==> src/rtl/dff_pkg.sv <==
// Shared defaults and width helpers for the valid/ready register pipeline.
package dff_pkg;

    localparam int DFF_WIDTH = 8;
    localparam int DFF_DEPTH = 4;

    // Bits needed to count 0..depth valid stages.
    function automatic int cnt_w(input int depth);
        return (depth < 1) ? 1 : $clog2(depth + 1);
    endfunction

endpackage

==> src/rtl/dff_pipe_if.sv <==
// Valid/ready stream bundle between an upstream driver, the pipeline and a downstream sink.
interface dff_pipe_if
    import dff_pkg::*;
#(
    parameter int WIDTH = DFF_WIDTH,
    parameter int DEPTH = DFF_DEPTH
) (
    input logic clk
);

    localparam int CW = cnt_w(DEPTH);

    logic             flush;
    logic             in_valid;
    logic [WIDTH-1:0] in_data;
    logic             in_ready;
    logic             out_valid;
    logic [WIDTH-1:0] out_data;
    logic             out_ready;
    logic [CW-1:0]    count;

    modport master (
        input  clk,
        output flush, in_valid, in_data, out_ready,
        input  in_ready, out_valid, out_data, count
    );

    modport slave (
        input  flush, in_valid, in_data, out_ready,
        output in_ready, out_valid, out_data, count
    );

    // Edge-aligned views of the handshake for driver and monitor code.
    

    

endinterface

==> src/rtl/dff_pipe_stage.sv <==
// One pipeline slot: data and valid register with load enable, clear and async reset.
module dff_pipe_stage
    import dff_pkg::*;
#(
    parameter int               WIDTH     = DFF_WIDTH,
    parameter logic [WIDTH-1:0] RESET_VAL = '0
) (
    input  logic             clk,
    input  logic             rst,
    input  logic             load,
    input  logic             clear,
    input  logic [WIDTH-1:0] d,
    input  logic             v_in,
    output logic [WIDTH-1:0] q,
    output logic             v
);

    // Clear drops only the valid bit; the data word keeps its last value.
    always_ff @(posedge clk or posedge rst) begin
        if (rst) begin
            q <= RESET_VAL;
            v <= 1'b0;
        end else begin
            if (clear) begin
                v <= 1'b0;
            end else if (load) begin
                v <= v_in;
            end
            if (load && !clear) begin
                q <= d;
            end
        end
    end

endmodule

==> src/rtl/dff_pipe.sv <==
// Elastic register pipeline: DEPTH valid/ready stages with bubble collapse, flush and occupancy count.
module dff_pipe
    import dff_pkg::*;
#(
    parameter int               WIDTH     = DFF_WIDTH,
    parameter int               DEPTH     = DFF_DEPTH,
    parameter logic [WIDTH-1:0] RESET_VAL = '0
) (
    input  logic     clk,
    input  logic     rst,
    dff_pipe_if.slave bus
);

    localparam int CW = cnt_w(DEPTH);

    logic [WIDTH-1:0] stage_data [DEPTH];
    logic [WIDTH-1:0] up_data    [DEPTH];
    logic [DEPTH-1:0] stage_vld;
    logic [DEPTH-1:0] up_vld;
    logic [DEPTH-1:0] ready;
    logic [DEPTH-1:0] load;
    logic             rdy_acc;
    logic             in_fire;
    logic             out_fire;
    logic [CW-1:0]    count_q;

    // A stage can take new data if it is empty or anything downstream of it is.
    always_comb begin
        ready   = '0;
        rdy_acc = bus.out_ready;
        for (int i = DEPTH - 1; i >= 0; i--) begin
            rdy_acc  = rdy_acc | ~stage_vld[i];
            ready[i] = rdy_acc;
        end
    end

    assign load         = ready & {DEPTH{~bus.flush}};
    assign bus.in_ready = ready[0] & ~bus.flush & ~rst;

    assign up_data[0] = bus.in_data;
    assign up_vld[0]  = bus.in_valid;

    genvar g;
    generate
        for (g = 0; g < DEPTH; g++) begin : g_stage
            if (g > 0) begin : g_link
                assign up_data[g] = stage_data[g-1];
                assign up_vld[g]  = stage_vld[g-1];
            end

            dff_pipe_stage #(
                .WIDTH     (WIDTH),
                .RESET_VAL (RESET_VAL)
            ) u_stage (
                .clk   (clk),
                .rst   (rst),
                .load  (load[g]),
                .clear (bus.flush),
                .d     (up_data[g]),
                .v_in  (up_vld[g]),
                .q     (stage_data[g]),
                .v     (stage_vld[g])
            );
        end
    endgenerate

    assign bus.out_valid = stage_vld[DEPTH-1];
    assign bus.out_data  = stage_data[DEPTH-1];

    assign in_fire  = bus.in_valid & bus.in_ready;
    assign out_fire = bus.out_valid & bus.out_ready;

    // Occupancy tracks transfers, so it always equals the number of valid stages.
    always_ff @(posedge clk or posedge rst) begin
        if (rst) begin
            count_q <= '0;
        end else if (bus.flush) begin
            count_q <= '0;
        end else if (in_fire && !out_fire) begin
            count_q <= count_q + CW'(1);
        end else if (!in_fire && out_fire) begin
            count_q <= count_q - CW'(1);
        end
    end

    assign bus.count = count_q;

endmodule

==> src/flat_wrapper.sv <==
// flat-port wrapper written by rule: the top's interface ports become plain ports
module dff_pipe_flat import dff_pkg::*;
#(
    parameter int               WIDTH     = DFF_WIDTH,
    parameter int               DEPTH     = DFF_DEPTH,
    parameter logic [WIDTH-1:0] RESET_VAL = '0
)
  (clk, rst, bus_flush, bus_in_valid, bus_in_data, bus_out_ready, bus_in_ready, bus_out_valid, bus_out_data, bus_count);
  dff_pipe_if #(.WIDTH(WIDTH), .DEPTH(DEPTH)) bus_i (.clk(clk));
  input  logic clk;
  input  logic rst;
  input wire logic [$bits(bus_i.flush)-1:0] bus_flush;
  input wire logic [$bits(bus_i.in_valid)-1:0] bus_in_valid;
  input wire logic [$bits(bus_i.in_data)-1:0] bus_in_data;
  input wire logic [$bits(bus_i.out_ready)-1:0] bus_out_ready;
  output wire logic [$bits(bus_i.in_ready)-1:0] bus_in_ready;
  output wire logic [$bits(bus_i.out_valid)-1:0] bus_out_valid;
  output wire logic [$bits(bus_i.out_data)-1:0] bus_out_data;
  output wire logic [$bits(bus_i.count)-1:0] bus_count;
  assign bus_i.flush = bus_flush;
  assign bus_i.in_valid = bus_in_valid;
  assign bus_i.in_data = bus_in_data;
  assign bus_i.out_ready = bus_out_ready;
  assign bus_in_ready = bus_i.in_ready;
  assign bus_out_valid = bus_i.out_valid;
  assign bus_out_data = bus_i.out_data;
  assign bus_count = bus_i.count;
  dff_pipe #(.WIDTH(WIDTH), .DEPTH(DEPTH), .RESET_VAL(RESET_VAL)) u_core (.clk(clk), .rst(rst), .bus(bus_i));
endmodule
==> config.mk <==
export PLATFORM = asap7
export DESIGN_NAME = dff_pipe_flat
export DESIGN_NICKNAME = d
export VERILOG_FILES = /design/src/rtl/dff_pkg.sv /design/src/rtl/dff_pipe_if.sv /design/src/rtl/dff_pipe_stage.sv /design/src/rtl/dff_pipe.sv /design/src/flat_wrapper.sv
export SDC_FILE = /design/constraint.sdc
export NUM_CORES = 1
export LEC_CHECK = 0
export ABC_CLOCK_PERIOD_IN_PS = 250
export BUFFER_PORTS_ARGS = -buffer_cell BUFx2_ASAP7_75t_R
export CORE_MARGIN = 1.5
export CORE_UTILIZATION = 40
export CORNER = BC
export CTS_CLUSTER_SIZE = 28
export DETAILED_ROUTE_END_ITERATION = 12
export PLACE_DENSITY = 0.69
export SYNTH_ARGS = -nofsm -noshare
export SYNTH_HDL_FRONTEND = slang
export SYNTH_HIERARCHICAL = 1
export SYNTH_MINIMUM_KEEP_SIZE = 0
export SYNTH_SLANG_ARGS = --single-unit
==> constraint.sdc <==
# times in ps, capacitances in fF
create_clock -name clk -period 250 [get_ports clk]
set_clock_uncertainty 20 [all_clocks]
set_input_delay 37.5 -clock clk [delete_from_list [all_inputs] [get_ports clk]]
set_output_delay 37.5 -clock clk [all_outputs]
set_load 5 [all_outputs]
Yosys cells after proc, flatten, opt, wreduce, memory -nomap -nowiden --
Cells that the tools add are included.
Operators by class: add/subtract/negate cells 2, $mul 0, div/mod/pow operators 0, $lt $le $gt $ge 0, equality and inequality tests 0, shift-type cells 0, mux-type cells 11, bitwise operators 15, reduce and logical (&&, ||, !) cells 14
Operators with widths (number):
- $mux 3 | 3
- $mux 1 | 8
- $reduce_bool 2->1 | 4
- $logic_and 1x1->1 | 6
- $not 1->1 | 6
- $and 1x1->1 | 4
- $and 4x4->4 | 1
- $or 1x1->1 | 4
- $add 3x1->3 const B | 1
- $logic_not 1->1 | 3
- $reduce_bool 3->1 | 1
- $sub 3x1->3 const B | 1
Word-level totals: register bits after elaboration 39, bits in latches 0, bits in writable memories 0, memory bits (read-only) 0, input port bits 13, output and inout bits 13, word-level logic and storage cells 51, memories 0

Logic depth before layout (Yosys ltp) --
Gate-level depths: netlist (run 1).
word-level depth 13, mapped depth 7, gate-level depth less buffers 7

Modules after synthesis --
The synthesis (run 1) kept the hierarchy.
Modules (own cells, without submodules):
- dff_pipe_stage | times used 4, cells each 42, area each 6.051 µm², sequential area each 3.412 µm²
- dff_pipe | times used 1, cells each 44, area each 4.899 µm², sequential area each 1.137 µm²

Worst setup path after synthesis (run 1) --
No wires, ideal clock.
path kind register -> register, start point register u_core.g_stage[3].u_stage.v, end point register u_core.g_stage[1].u_stage.q[0], setup time 14.6 ps, data arrival time 175.6 ps, required time 215.4 ps, slack 39.7 ps, stages on the path, launching flop included 8, path buffers 0, period minus slack after synthesis 210.3 ps, path through DFFASRHQNx1 -> INVx1 -> AND2x2 -> AOI21x1 -> AO21x1 -> INVx2 -> OR3x1 -> OA21x2
Between the ends: word-level cells in the longest chain between the ends 6
Ends and longest elaborated chain:
- from (decl) | line dff_pipe_stage.sv:15 | output logic v
- from (signal assigned) | line dff_pipe_stage.sv:27 | v <= v_in;
- $not 1->1 | line dff_pipe.sv:32 | rdy_acc = rdy_acc | ~stage_vld[i];
- $or 1x1->1 (3 in series) | line dff_pipe.sv:32
- $and 4x4->4 | line dff_pipe.sv:37 | assign load = ready & {DEPTH{~bus.flush}};
- net u_core.load[1] | line dff_pipe.sv:21 | logic [DEPTH-1:0] load;
- $logic_and 1x1->1 | line dff_pipe_stage.sv:29 | if (load && !clear) begin
- to (signal assigned) | line dff_pipe_stage.sv:21 | q <= RESET_VAL;
- to (signal assigned) | line dff_pipe_stage.sv:30 | q <= d;
- to (decl) | line dff_pipe_stage.sv:14 | output logic [WIDTH-1:0] q,
The timed path passes the listed nets, and every way through them passes these cells. A chain may end at the register's enable or synchronous reset.

Worst setup path after layout (run 1) --
start point register u_core.g_stage[1].u_stage.v, end point output bus_in_ready
Between the ends: word-level cells in the longest chain between the ends 5
Ends and longest elaborated chain:
- from (decl) | line dff_pipe_stage.sv:15
- from (signal assigned) | line dff_pipe_stage.sv:27
- $not 1->1 | line dff_pipe.sv:32
- $or 1x1->1 (2 in series) | line dff_pipe.sv:32
- $and 1x1->1 (2 in series) | line dff_pipe.sv:38 | assign bus.in_ready = ready[0] & ~bus.flush & ~rst;
- to (decl) | line flat_wrapper.sv:16 | output wire logic [$bits(bus_i.in_ready)-1:0] bus_in_ready;
Every way passes these cells.

==> results of run 1 <==
## per-layer routing
layer	up-vias	global-route usage, %	part of all wire, %	wire [microns]
M1	767	-	-	-
M7	-	0	0	0
M4	11	1.72	8.7	37
M5	0	1.53	2.8	12
M6	0	0	0	0
M2	987	8.98	39	165
M3	76	7.36	49	207
## cell families (layout without fill, tap and decap cells)
| group | after synthesis | after routing | synth area share [%] |
|---|---|---|---|
| xor+xnor | 2 | 2 | 1.10 |
| buf+inv | 63 | 101 | 12.1 |
| compound gates | 43 | 43 | 15.4 |
| simple gates | 60 | 60 | 19.8 |
| other cells | 5 | 39 | 0.752 |
| flops | 39 | 39 | 50.8 |
## through the flow
| step | area, sq um | worst slack (ps) | total power [W] | TNS (ps) | utilization, % |
|---|---|---|---|---|---|
| after CTS | 35.1 | 2.54 | 0.000582 | 0 | 49.5 |
| final | 35.5 | 5.13 | 0.000581 | 0 | 50.0 |
| after global routing | 35.5 | -1.49 | 0.000600 | -1.49 | 50.0 |
| after floorplan | 30.6 | 39.7 | 0.000414 | 0 | - |
| after detailed placement | 33.6 | 41.3 | 0.000441 | 0 | 47.4 |
| after global placement | 33.6 | 43.4 | 0.000439 | 0 | 47.4 |
## synthesized netlist by cell type (2+ instances only)
| library cell | n |
|---|---|
| INVx1 | 48 |
| DFFASRHQNx1 | 39 |
| OR3x1 | 34 |
| OA21x2 | 33 |
| NAND2x1 | 6 |
| TIEHIx1 | 5 |
| AND2x4 | 4 |
| BUFx6f | 4 |
| INVx2 | 4 |
| INVx4 | 4 |
| OA211x2 | 4 |
| AND2x2 | 3 |
| AND4x1 | 3 |
| NOR2x1 | 3 |
| AOI21x1 | 2 |
| XNOR2x2 | 2 |
## power by group
part | switching (W) | internal, W | total [W]
sequential | 0.0000138 | 0.000252 | 0.000266
clock | 0.0000825 | 0.0000601 | 0.000143
combinational | 0.0000935 | 0.0000796 | 0.000173
total | 0.000190 | 0.000391 | 0.000581
## state kept, by name, summed over array words and instances (netlist names)
name	cells
u_core/g_stage.u_stage/q	32
u_core/bus.count	3
u_core/g_stage.u_stage/v	4
## worst min-delay path, stage by stage
cell and delay, ps:
BUFx2 10, OR3x1 17, OA21x2 12
## layout make-up
class	instances	area, sq um	area share [%]
clock buffer	6	0.598	1.69
clock inverter	2	0.175	0.493
sequential	39	14.8	41.7
tap	62	1.81	5.10
tie	39	1.71	4.81
inverter	57	2.80	7.89
multi-input combinational	105	10.8	30.4
timing repair buffer	36	2.81	7.93
## timing repair
action,4_1_cts,5_1_grt
endpoints found under the hold margin,40,0
resized for setup,3,5
setup buffers,4,2
hold buffers,3,0
pin swaps,2,2
endpoints found under the setup margin,1,1
## worst max path at each step
stage                                                 to  cells after the start
after floorplan           u_core/g_stage[1].u_stage/q[0]                      7
after global placement                      bus_in_ready                      6
after detailed placement                    bus_in_ready                      6
after CTS                                   bus_in_ready                      6
after global routing                        bus_in_ready                      6
final                                       bus_in_ready                      6
==> results.yml, run 1 <==
place:
  detailed_place_hpwl_microns: 333
  placed_cells: 329
  port-buffer-count: 25
  routabilityCongestion: 0.515
cells_and_area:
  final_common_cell: "INVx1"
  final_nets: 296
  post_route_cells_drive_above_1_share_pct: 37.7
  layout_common_cells: "INVx1 (45), DFFASRHQNx1 (39), TIEHIx1 (39)"
  area_growth_syn_to_layout_pct: 21.9
  final-instance-count-excl-fill: 346
  fillerInstances: 382
  diodes: 0
clocking:
  numCtsBuffers: 5
  clk_latency_ps: 40
  cts_tree: "done"
  clk_root_buffer_cell: "BUFx2"
  cts.htree.levels: 2
  clock_slew_seen_by_the_registers_of_the_worst_setup_and_hold_paths_ps: 28
  cts_sinks: 39
  clock_tree.buffer_depth: 2
pwr:
  p_leak_nw: 17.3
  power.density_nw_per_um2: 16400
  ir_drop_uv: 3830
sta:
  hold-worst-slack_ps: 1.76
  maxClockFrequency_ghz: 4.08
  report.final.hold_viol_count: 0
  rsz0062_at_grt: "yes"
  timing.final.max_slew_violations: 0
  post-route-min-period_ps: 245
  slew_headroom_pct: 83.6
  worst_pin_slew_ps: 52.5
  finalCritPeriodShare_pct: 97.9
  setup-violations-final: 0
drt:
  drtPass1Iterations: 2
  routed_wire_length_per_instance_microns: 1.22
  post-route-drc-count: 0
  dr.first_iter.drc_count: 19
  finalWirelength_microns: 423
  vias_per_cell: 5.32
  drtAntennaViolNets: 0
  total_number_of_vias: 1841
status:
  run_status: "finished clean"
floorplanning:
  ios: 26
  dieHeight_microns: 11.5
  floorplan.die_area_sq_um: 133
  initial_utilization_pct: 41.0
  core_area_sq_um: 71.0
  die-width_microns: 11.5
  row_count: 31
worst_setup_path:
  cp-start-kind: "register"
  buffer_and_inverter_count_on_the_worst_path: 3
  critPathMaxFanout: 3
  cp_slowest_cell: "DFFASRHQNx1"
  r2r-start: "u_core/g_stage[3].u_stage/v"
  worst_ep_required_time_ps: 193
  crit_path_cell_trace: "INVx2 -> AND3x4 -> AND3x4 -> OR3x4 -> INVx2 -> BUFx6f"
  worst_setup_path_startpoint: "u_core/g_stage[1].u_stage/v"
  crit_path_max_incr_delay_ps: 49
  worstSetupPathType: "reg2out"
  r2r_setup_slack_ps: 37
  worst_r2r_endpoint: "u_core/g_stage[1].u_stage/q[6]"
  timing.critical_path.max_delay_family: "simple AND/OR/NAND/NOR gates"
  crit_arrival_ps: 187
  r2r_depth: 7
  worstSetupEndpointType: "output port"
min_path:
  holdCritStartpoint: "bus_in_data[0]"
  hold-path-cell-count: 3
  worstHoldEndpoint: "u_core/g_stage[0].u_stage/q[0]"
  min_path_type: "in2reg"
logic_synthesis:
  post-synth-top-area-cell: "DFFASRHQNx1"
  netlist_instances: 212
  area_of_the_mapped_netlist_sq_um: 29.1
  synth_seq_area_share_pct: 50.8
  post_synth_main_area_contributors: "DFFASRHQNx1 (51%), OA21x2 (12%), OR3x1 (10%), INVx1 (7.2%), AND2x4 (2.0%)"
  post_synth_num_cell_types: 30
  yosysWarningCount: 37
  synth_top_area_share_pct: 50.8
  ys.flop_type: "DFFASRHQNx1"
  postSynthRegisterBits: 39
  synthArstFlopShare_pct: 100
  postSynthAreaPerCell_sq_um: 0.137
global_route:
  pin_count_of_the_biggest_net_entering_global_routing: 20
  grt_first_pass_wirelength_microns: 714
  first_global_vias: 1641
  gr-total-overflow: 0
  grt.total_usage_pct: 3.98
run:
  drv_cap: 0
Note: power is estimated with default switching activity, not from simulation.
==> run 2, diff against run 1 <==
Settings changed: ABC_CLOCK_PERIOD_IN_PS 250 to 290.
Clock period 250 ps to 290 ps, I/O delays scaled along.
==> results.yml, run 2 (synthesized netlist as in run 1, its figures left out) <==
status:
  run_status: "finished clean"
clocking:
  cts_tree: "done"
  cts_sinks: 39
  clock_slew_seen_by_the_registers_of_the_worst_setup_and_hold_paths_ps: 28
  numCtsBuffers: 5
  clk_root_buffer_cell: "BUFx2"
  clk_latency_ps: 40
  cts.htree.levels: 2
  clock_tree.buffer_depth: 2
cells_and_area:
  stdcell_area_sq_um: 34.6
  final_nets: 290
  post_route_cells_drive_above_1_share_pct: 34.9
  final_common_cell: "INVx1"
  diodes: 0
  layout_common_cells: "INVx1 (48), DFFASRHQNx1 (39), TIEHIx1 (39)"
  area_growth_syn_to_layout_pct: 18.9
  largest_register: "u_core/g_stage.u_stage/q"
  largest_reg_flops: 32
sta:
  sum_of_negative_setup_slack_ps: 0
  worst_pin_slew_ps: 53.6
  rsz0062_at_grt: "no"
  maxClockFrequency_ghz: 3.83
  report.final.hold_viol_count: 0
  setup-violations-final: 0
  post-route-min-period_ps: 261
  timing.final.max_slew_violations: 0
  finalCritPeriodShare_pct: 90.1
  slew_headroom_pct: 83.2
global_route:
  pin_count_of_the_biggest_net_entering_global_routing: 20
  first_global_vias: 1662
  grt_first_pass_wirelength_microns: 719
  gr-total-overflow: 0
  grt.total_usage_pct: 4.03
drt:
  finalWirelength_microns: 412
  routed-wl-m4_microns: 35
  detailroute.wirelength.m3_microns: 187
  post-route-drc-count: 0
  wirelength_m2_microns: 174
  vias_per_cell: 5.37
  dr.first_iter.drc_count: 46
  drtAntennaViolNets: 0
  routed_wire_length_per_instance_microns: 1.21
  drtPass1Iterations: 2
  total_number_of_vias: 1827
place:
  port-buffer-count: 25
  detailed_place_hpwl_microns: 337
  routabilityCongestion: 0.511
  post_dp_cell_area_sq_um: 33.6
pwr:
  power.density_nw_per_um2: 14300
  ir_drop_uv: 3390
  p_leak_nw: 16.4
floorplanning:
  row_count: 31
  core_area_sq_um: 71.0
  ios: 26
  floorplan.die_area_sq_um: 133
  dieHeight_microns: 11.5
  die-width_microns: 11.5
  initial_utilization_pct: 41.0
worst_setup_path:
  r2r_setup_slack_ps: 76
  crit_path_max_incr_delay_ps: 49
  r2r_depth: 7
  timing.critical_path.max_delay_family: "simple AND/OR/NAND/NOR gates"
  buffer_and_inverter_count_on_the_worst_path: 3
  worstSetupEndpointType: "output port"
  crit_arrival_ps: 198
  critPathMaxFanout: 4
  cp_slowest_cell: "DFFASRHQNx1"
  worstSetupPathType: "reg2out"
  worst_path_most_repeated_cell: "INVx1"
  cp-start-kind: "register"
  worst_ep_required_time_ps: 227
  timing.critical_path.depth: 6
  crit_path_cell_trace: "INVx1 -> AND3x1 -> AND3x2 -> OR3x4 -> INVx1 -> BUFx2"
min_path:
  hold-path-cell-count: 3
  min_path_type: "in2reg"
run:
  drv_cap: 0
## run 2: worst min-delay path, cell delays in order
cell	delay, ps
BUFx2	10
OR3x1	17
OA21x2	12
## run 2: layout make-up
type                    count  area [sq um]
clock inverters             2         0.175
multi-input cells         105          10.6
inverters                  57          2.76
clock buffers               6         0.598
fillers                   393          36.3
well taps                  62          1.81
tie cells                  39          1.71
repair buffers             30          2.22
flip-flops and latches     39          14.8
## run 2: final timing paths
| kind | from | end |
|---|---|---|
| max in group asynchronous | rst | u_core/bus.count[2] |
| worst max register to register | u_core/g_stage[2].u_stage/v | u_core/g_stage[0].u_stage/q[0] |
| worst max-delay path | u_core/g_stage[2].u_stage/v | bus_in_ready |
| worst min-delay path | bus_in_data[2] | u_core/g_stage[0].u_stage/q[2] |
| min in group asynchronous | rst | u_core/g_stage[0].u_stage/v |
| worst min register to register | u_core/bus.count[2] | u_core/bus.count[2] |
## run 2: through the flow
stage | setup slack, ps | hold slack (ps) | total power [W] | util [%] | cells
2_1_floorplan | 79.7 | 9.61 | 0.000357 | - | 246
3_3_place_gp | 78.5 | 27.2 | 0.000378 | 47.4 | 329
3_5_place_dp | 76.6 | 27.8 | 0.000380 | 47.4 | 329
4_1_cts | 27.6 | 0.344 | 0.000501 | 48.7 | 339
5_1_grt | 22.4 | 5.53 | 0.000515 | 48.8 | 340
6_report | 28.9 | 8.22 | 0.000497 | 48.8 | 340
## run 2: per-layer routing
layer | GRT usage (%) | part of all wire, %
M5 | 1.78 | 3.4
M4 | 1.84 | 8.5
M2 | 9.16 | 42
M3 | 7.14 | 45
M6 | 0 | 0
M7 | 0 | 0
## run 2: what timing repair did
item,4_1_cts,5_1_grt
gates resized for setup,0,0
hold buffers,2,1
setup buffers,0,0
endpoints found under the hold margin,16,1
## run 2: power by group
part	internal (W)	switching, W
Sequential	0.000217	0.0000119
Clock	0.0000517	0.0000711
Combinational	0.0000658	0.0000790
Total	0.000335	0.000162
==> run 3, diff against run 2 <==
Settings changed: GPL_TIMING_DRIVEN set to 0, HOLD_SLACK_MARGIN set to 3.0.
==> results.yml, run 3 (synthesized netlist as in run 1, its figures left out) <==
pwr:
  ir_drop_uv: 3400
  design_power_total_w: 0.000498
  power.density_nw_per_um2: 14200
  p_leak_nw: 17.0
sta:
  rsz0062_at_grt: "no"
  sum_of_negative_setup_slack_ps: 0
  worst_pin_slew_ps: 51.6
  slew_headroom_pct: 83.9
  finalCritPeriodShare_pct: 89.9
  hold-worst-slack_ps: 7.92
  setup-violations-final: 0
  timing.final.max_slew_violations: 0
  maxClockFrequency_ghz: 3.84
  report.final.hold_viol_count: 0
  post-route-min-period_ps: 261
worst_setup_path:
  worst_r2r_endpoint: "u_core/g_stage[0].u_stage/q[0]"
  r2r-start: "u_core/g_stage[2].u_stage/v"
  cp-start-kind: "register"
  crit_arrival_ps: 197
  critPathMaxFanout: 4
  worstSetupPathType: "reg2out"
  r2r_setup_slack_ps: 77
  r2r_depth: 7
  worstSetupEndpointType: "output port"
  worst_ep_required_time_ps: 227
status:
  run_status: "finished clean"
clocking:
  cts_tree: "done"
  cts.htree.levels: 2
  numCtsBuffers: 5
  clock_tree.buffer_depth: 2
  ctsResizeCount: 0
  clock_slew_seen_by_the_registers_of_the_worst_setup_and_hold_paths_ps: 28
  post_cts.repair.setup_buffers: 0
  cts_sinks: 39
  clk_latency_ps: 40
  clk_root_buffer_cell: "BUFx2"
global_route:
  grt_first_pass_wirelength_microns: 695
  first_global_vias: 1702
  gr-total-overflow: 0
  pin_count_of_the_biggest_net_entering_global_routing: 14
  grt.total_usage_pct: 3.92
place:
  routabilityCongestion: 0.505
  port-buffer-count: 24
  detailed_place_hpwl_microns: 340
cells_and_area:
  finish.utilization_pct: 49.6
  area_growth_syn_to_layout_pct: 21.0
  final_nets: 294
  largest_reg_flops: 32
  layout_common_cells: "INVx1 (48), DFFASRHQNx1 (39), TIEHIx1 (39)"
  fillerInstances: 399
  diodes: 0
  final_common_cell: "INVx1"
  largest_register: "u_core/g_stage.u_stage/q"
  post_route_cells_drive_above_1_share_pct: 35.8
drt:
  finalWirelength_microns: 402
  total_number_of_vias: 1791
  drtAntennaViolNets: 0
  vias_per_cell: 5.21
  routed_wire_length_per_instance_microns: 1.17
  post-route-drc-count: 0
  dr.first_iter.drc_count: 9
  detailroute.wirelength.m3_microns: 183
  wirelength_m2_microns: 170
  routed-wl-m4_microns: 31
  drtPass1Iterations: 4
floorplanning:
  core_area_sq_um: 71.0
  dieHeight_microns: 11.5
  floorplan.die_area_sq_um: 133
  initial_utilization_pct: 41.0
  ios: 26
  die-width_microns: 11.5
  row_count: 31
min_path:
  worstHoldEndpoint: "u_core/bus.count[2]"
  min_path_type: "in2reg"
  hold-path-cell-count: 3
  holdCritStartpoint: "bus_flush"
run:
  drv_cap: 0
## run 3: repair_timing
action / in CTS / in global routing
hold buffers: 4 / 0
endpoints found under the setup margin: 0 / 0
endpoints found under the hold margin: 41 / 0
## run 3: worst max path at each step
| stage | from | end | depth (start not counted) |
|---|---|---|---|
| finish | u_core/g_stage[2].u_stage/v | bus_in_ready | 6 |
| global route | u_core/g_stage[2].u_stage/v | bus_in_ready | 6 |
| CTS | u_core/g_stage[2].u_stage/v | bus_in_ready | 6 |
| detailed placement | u_core/g_stage[2].u_stage/v | bus_in_ready | 6 |
| global placement | u_core/g_stage[2].u_stage/v | bus_in_ready | 6 |
| floorplan | u_core/g_stage[3].u_stage/v | u_core/g_stage[1].u_stage/q[0] | 7 |
## run 3: critical path, stage by stage (launching register included)
cell	delay, ps
DFFASRHQNx1	49
INVx1	16
AND3x1	23
AND3x2	27
OR3x4	19
INVx1	5
BUFx2	18
## run 3: routing by layer
layer | GRT usage (%) | part of all wire, % | vias up
M7 | 0 | 0 | -
M6 | 0 | 0 | 0
M5 | 1.93 | 4.0 | 0
M4 | 1.63 | 7.7 | 12
M3 | 7.55 | 46 | 66
M2 | 8.14 | 42 | 950
M1 | - | - | 763
## run 3: area by class of cell
type | count | area, sq um | share of cell area, %
buffer | 6 | 0.773 | 2.19
clock buffer | 6 | 0.598 | 1.70
clock inverter | 2 | 0.175 | 0.497
inverter | 57 | 2.76 | 7.83
multi-input combinational | 105 | 10.6 | 30.0
sequential | 39 | 14.8 | 42.0
tap | 62 | 1.81 | 5.13
tie | 39 | 1.71 | 4.84
timing repair buffer | 28 | 2.04 | 5.80
## run 3: power by group
part	leakage (nW)	internal [W]	switching (W)	total, W
registers	4.70	0.000217	0.0000106	0.000228
logic	11.7	0.0000687	0.0000803	0.000149
clock network	0.576	0.0000517	0.0000700	0.000122
## run 3: through the flow
step | cells | worst slack [ps] | area (sq um)
after global placement | 332 | 74.8 | 34.1
after detailed placement | 332 | 75.6 | 34.1
after floorplan | 246 | 79.7 | 30.6
final | 344 | 29.3 | 35.2
after global routing | 344 | 21.8 | 35.2
after CTS | 344 | 26.7 | 35.2
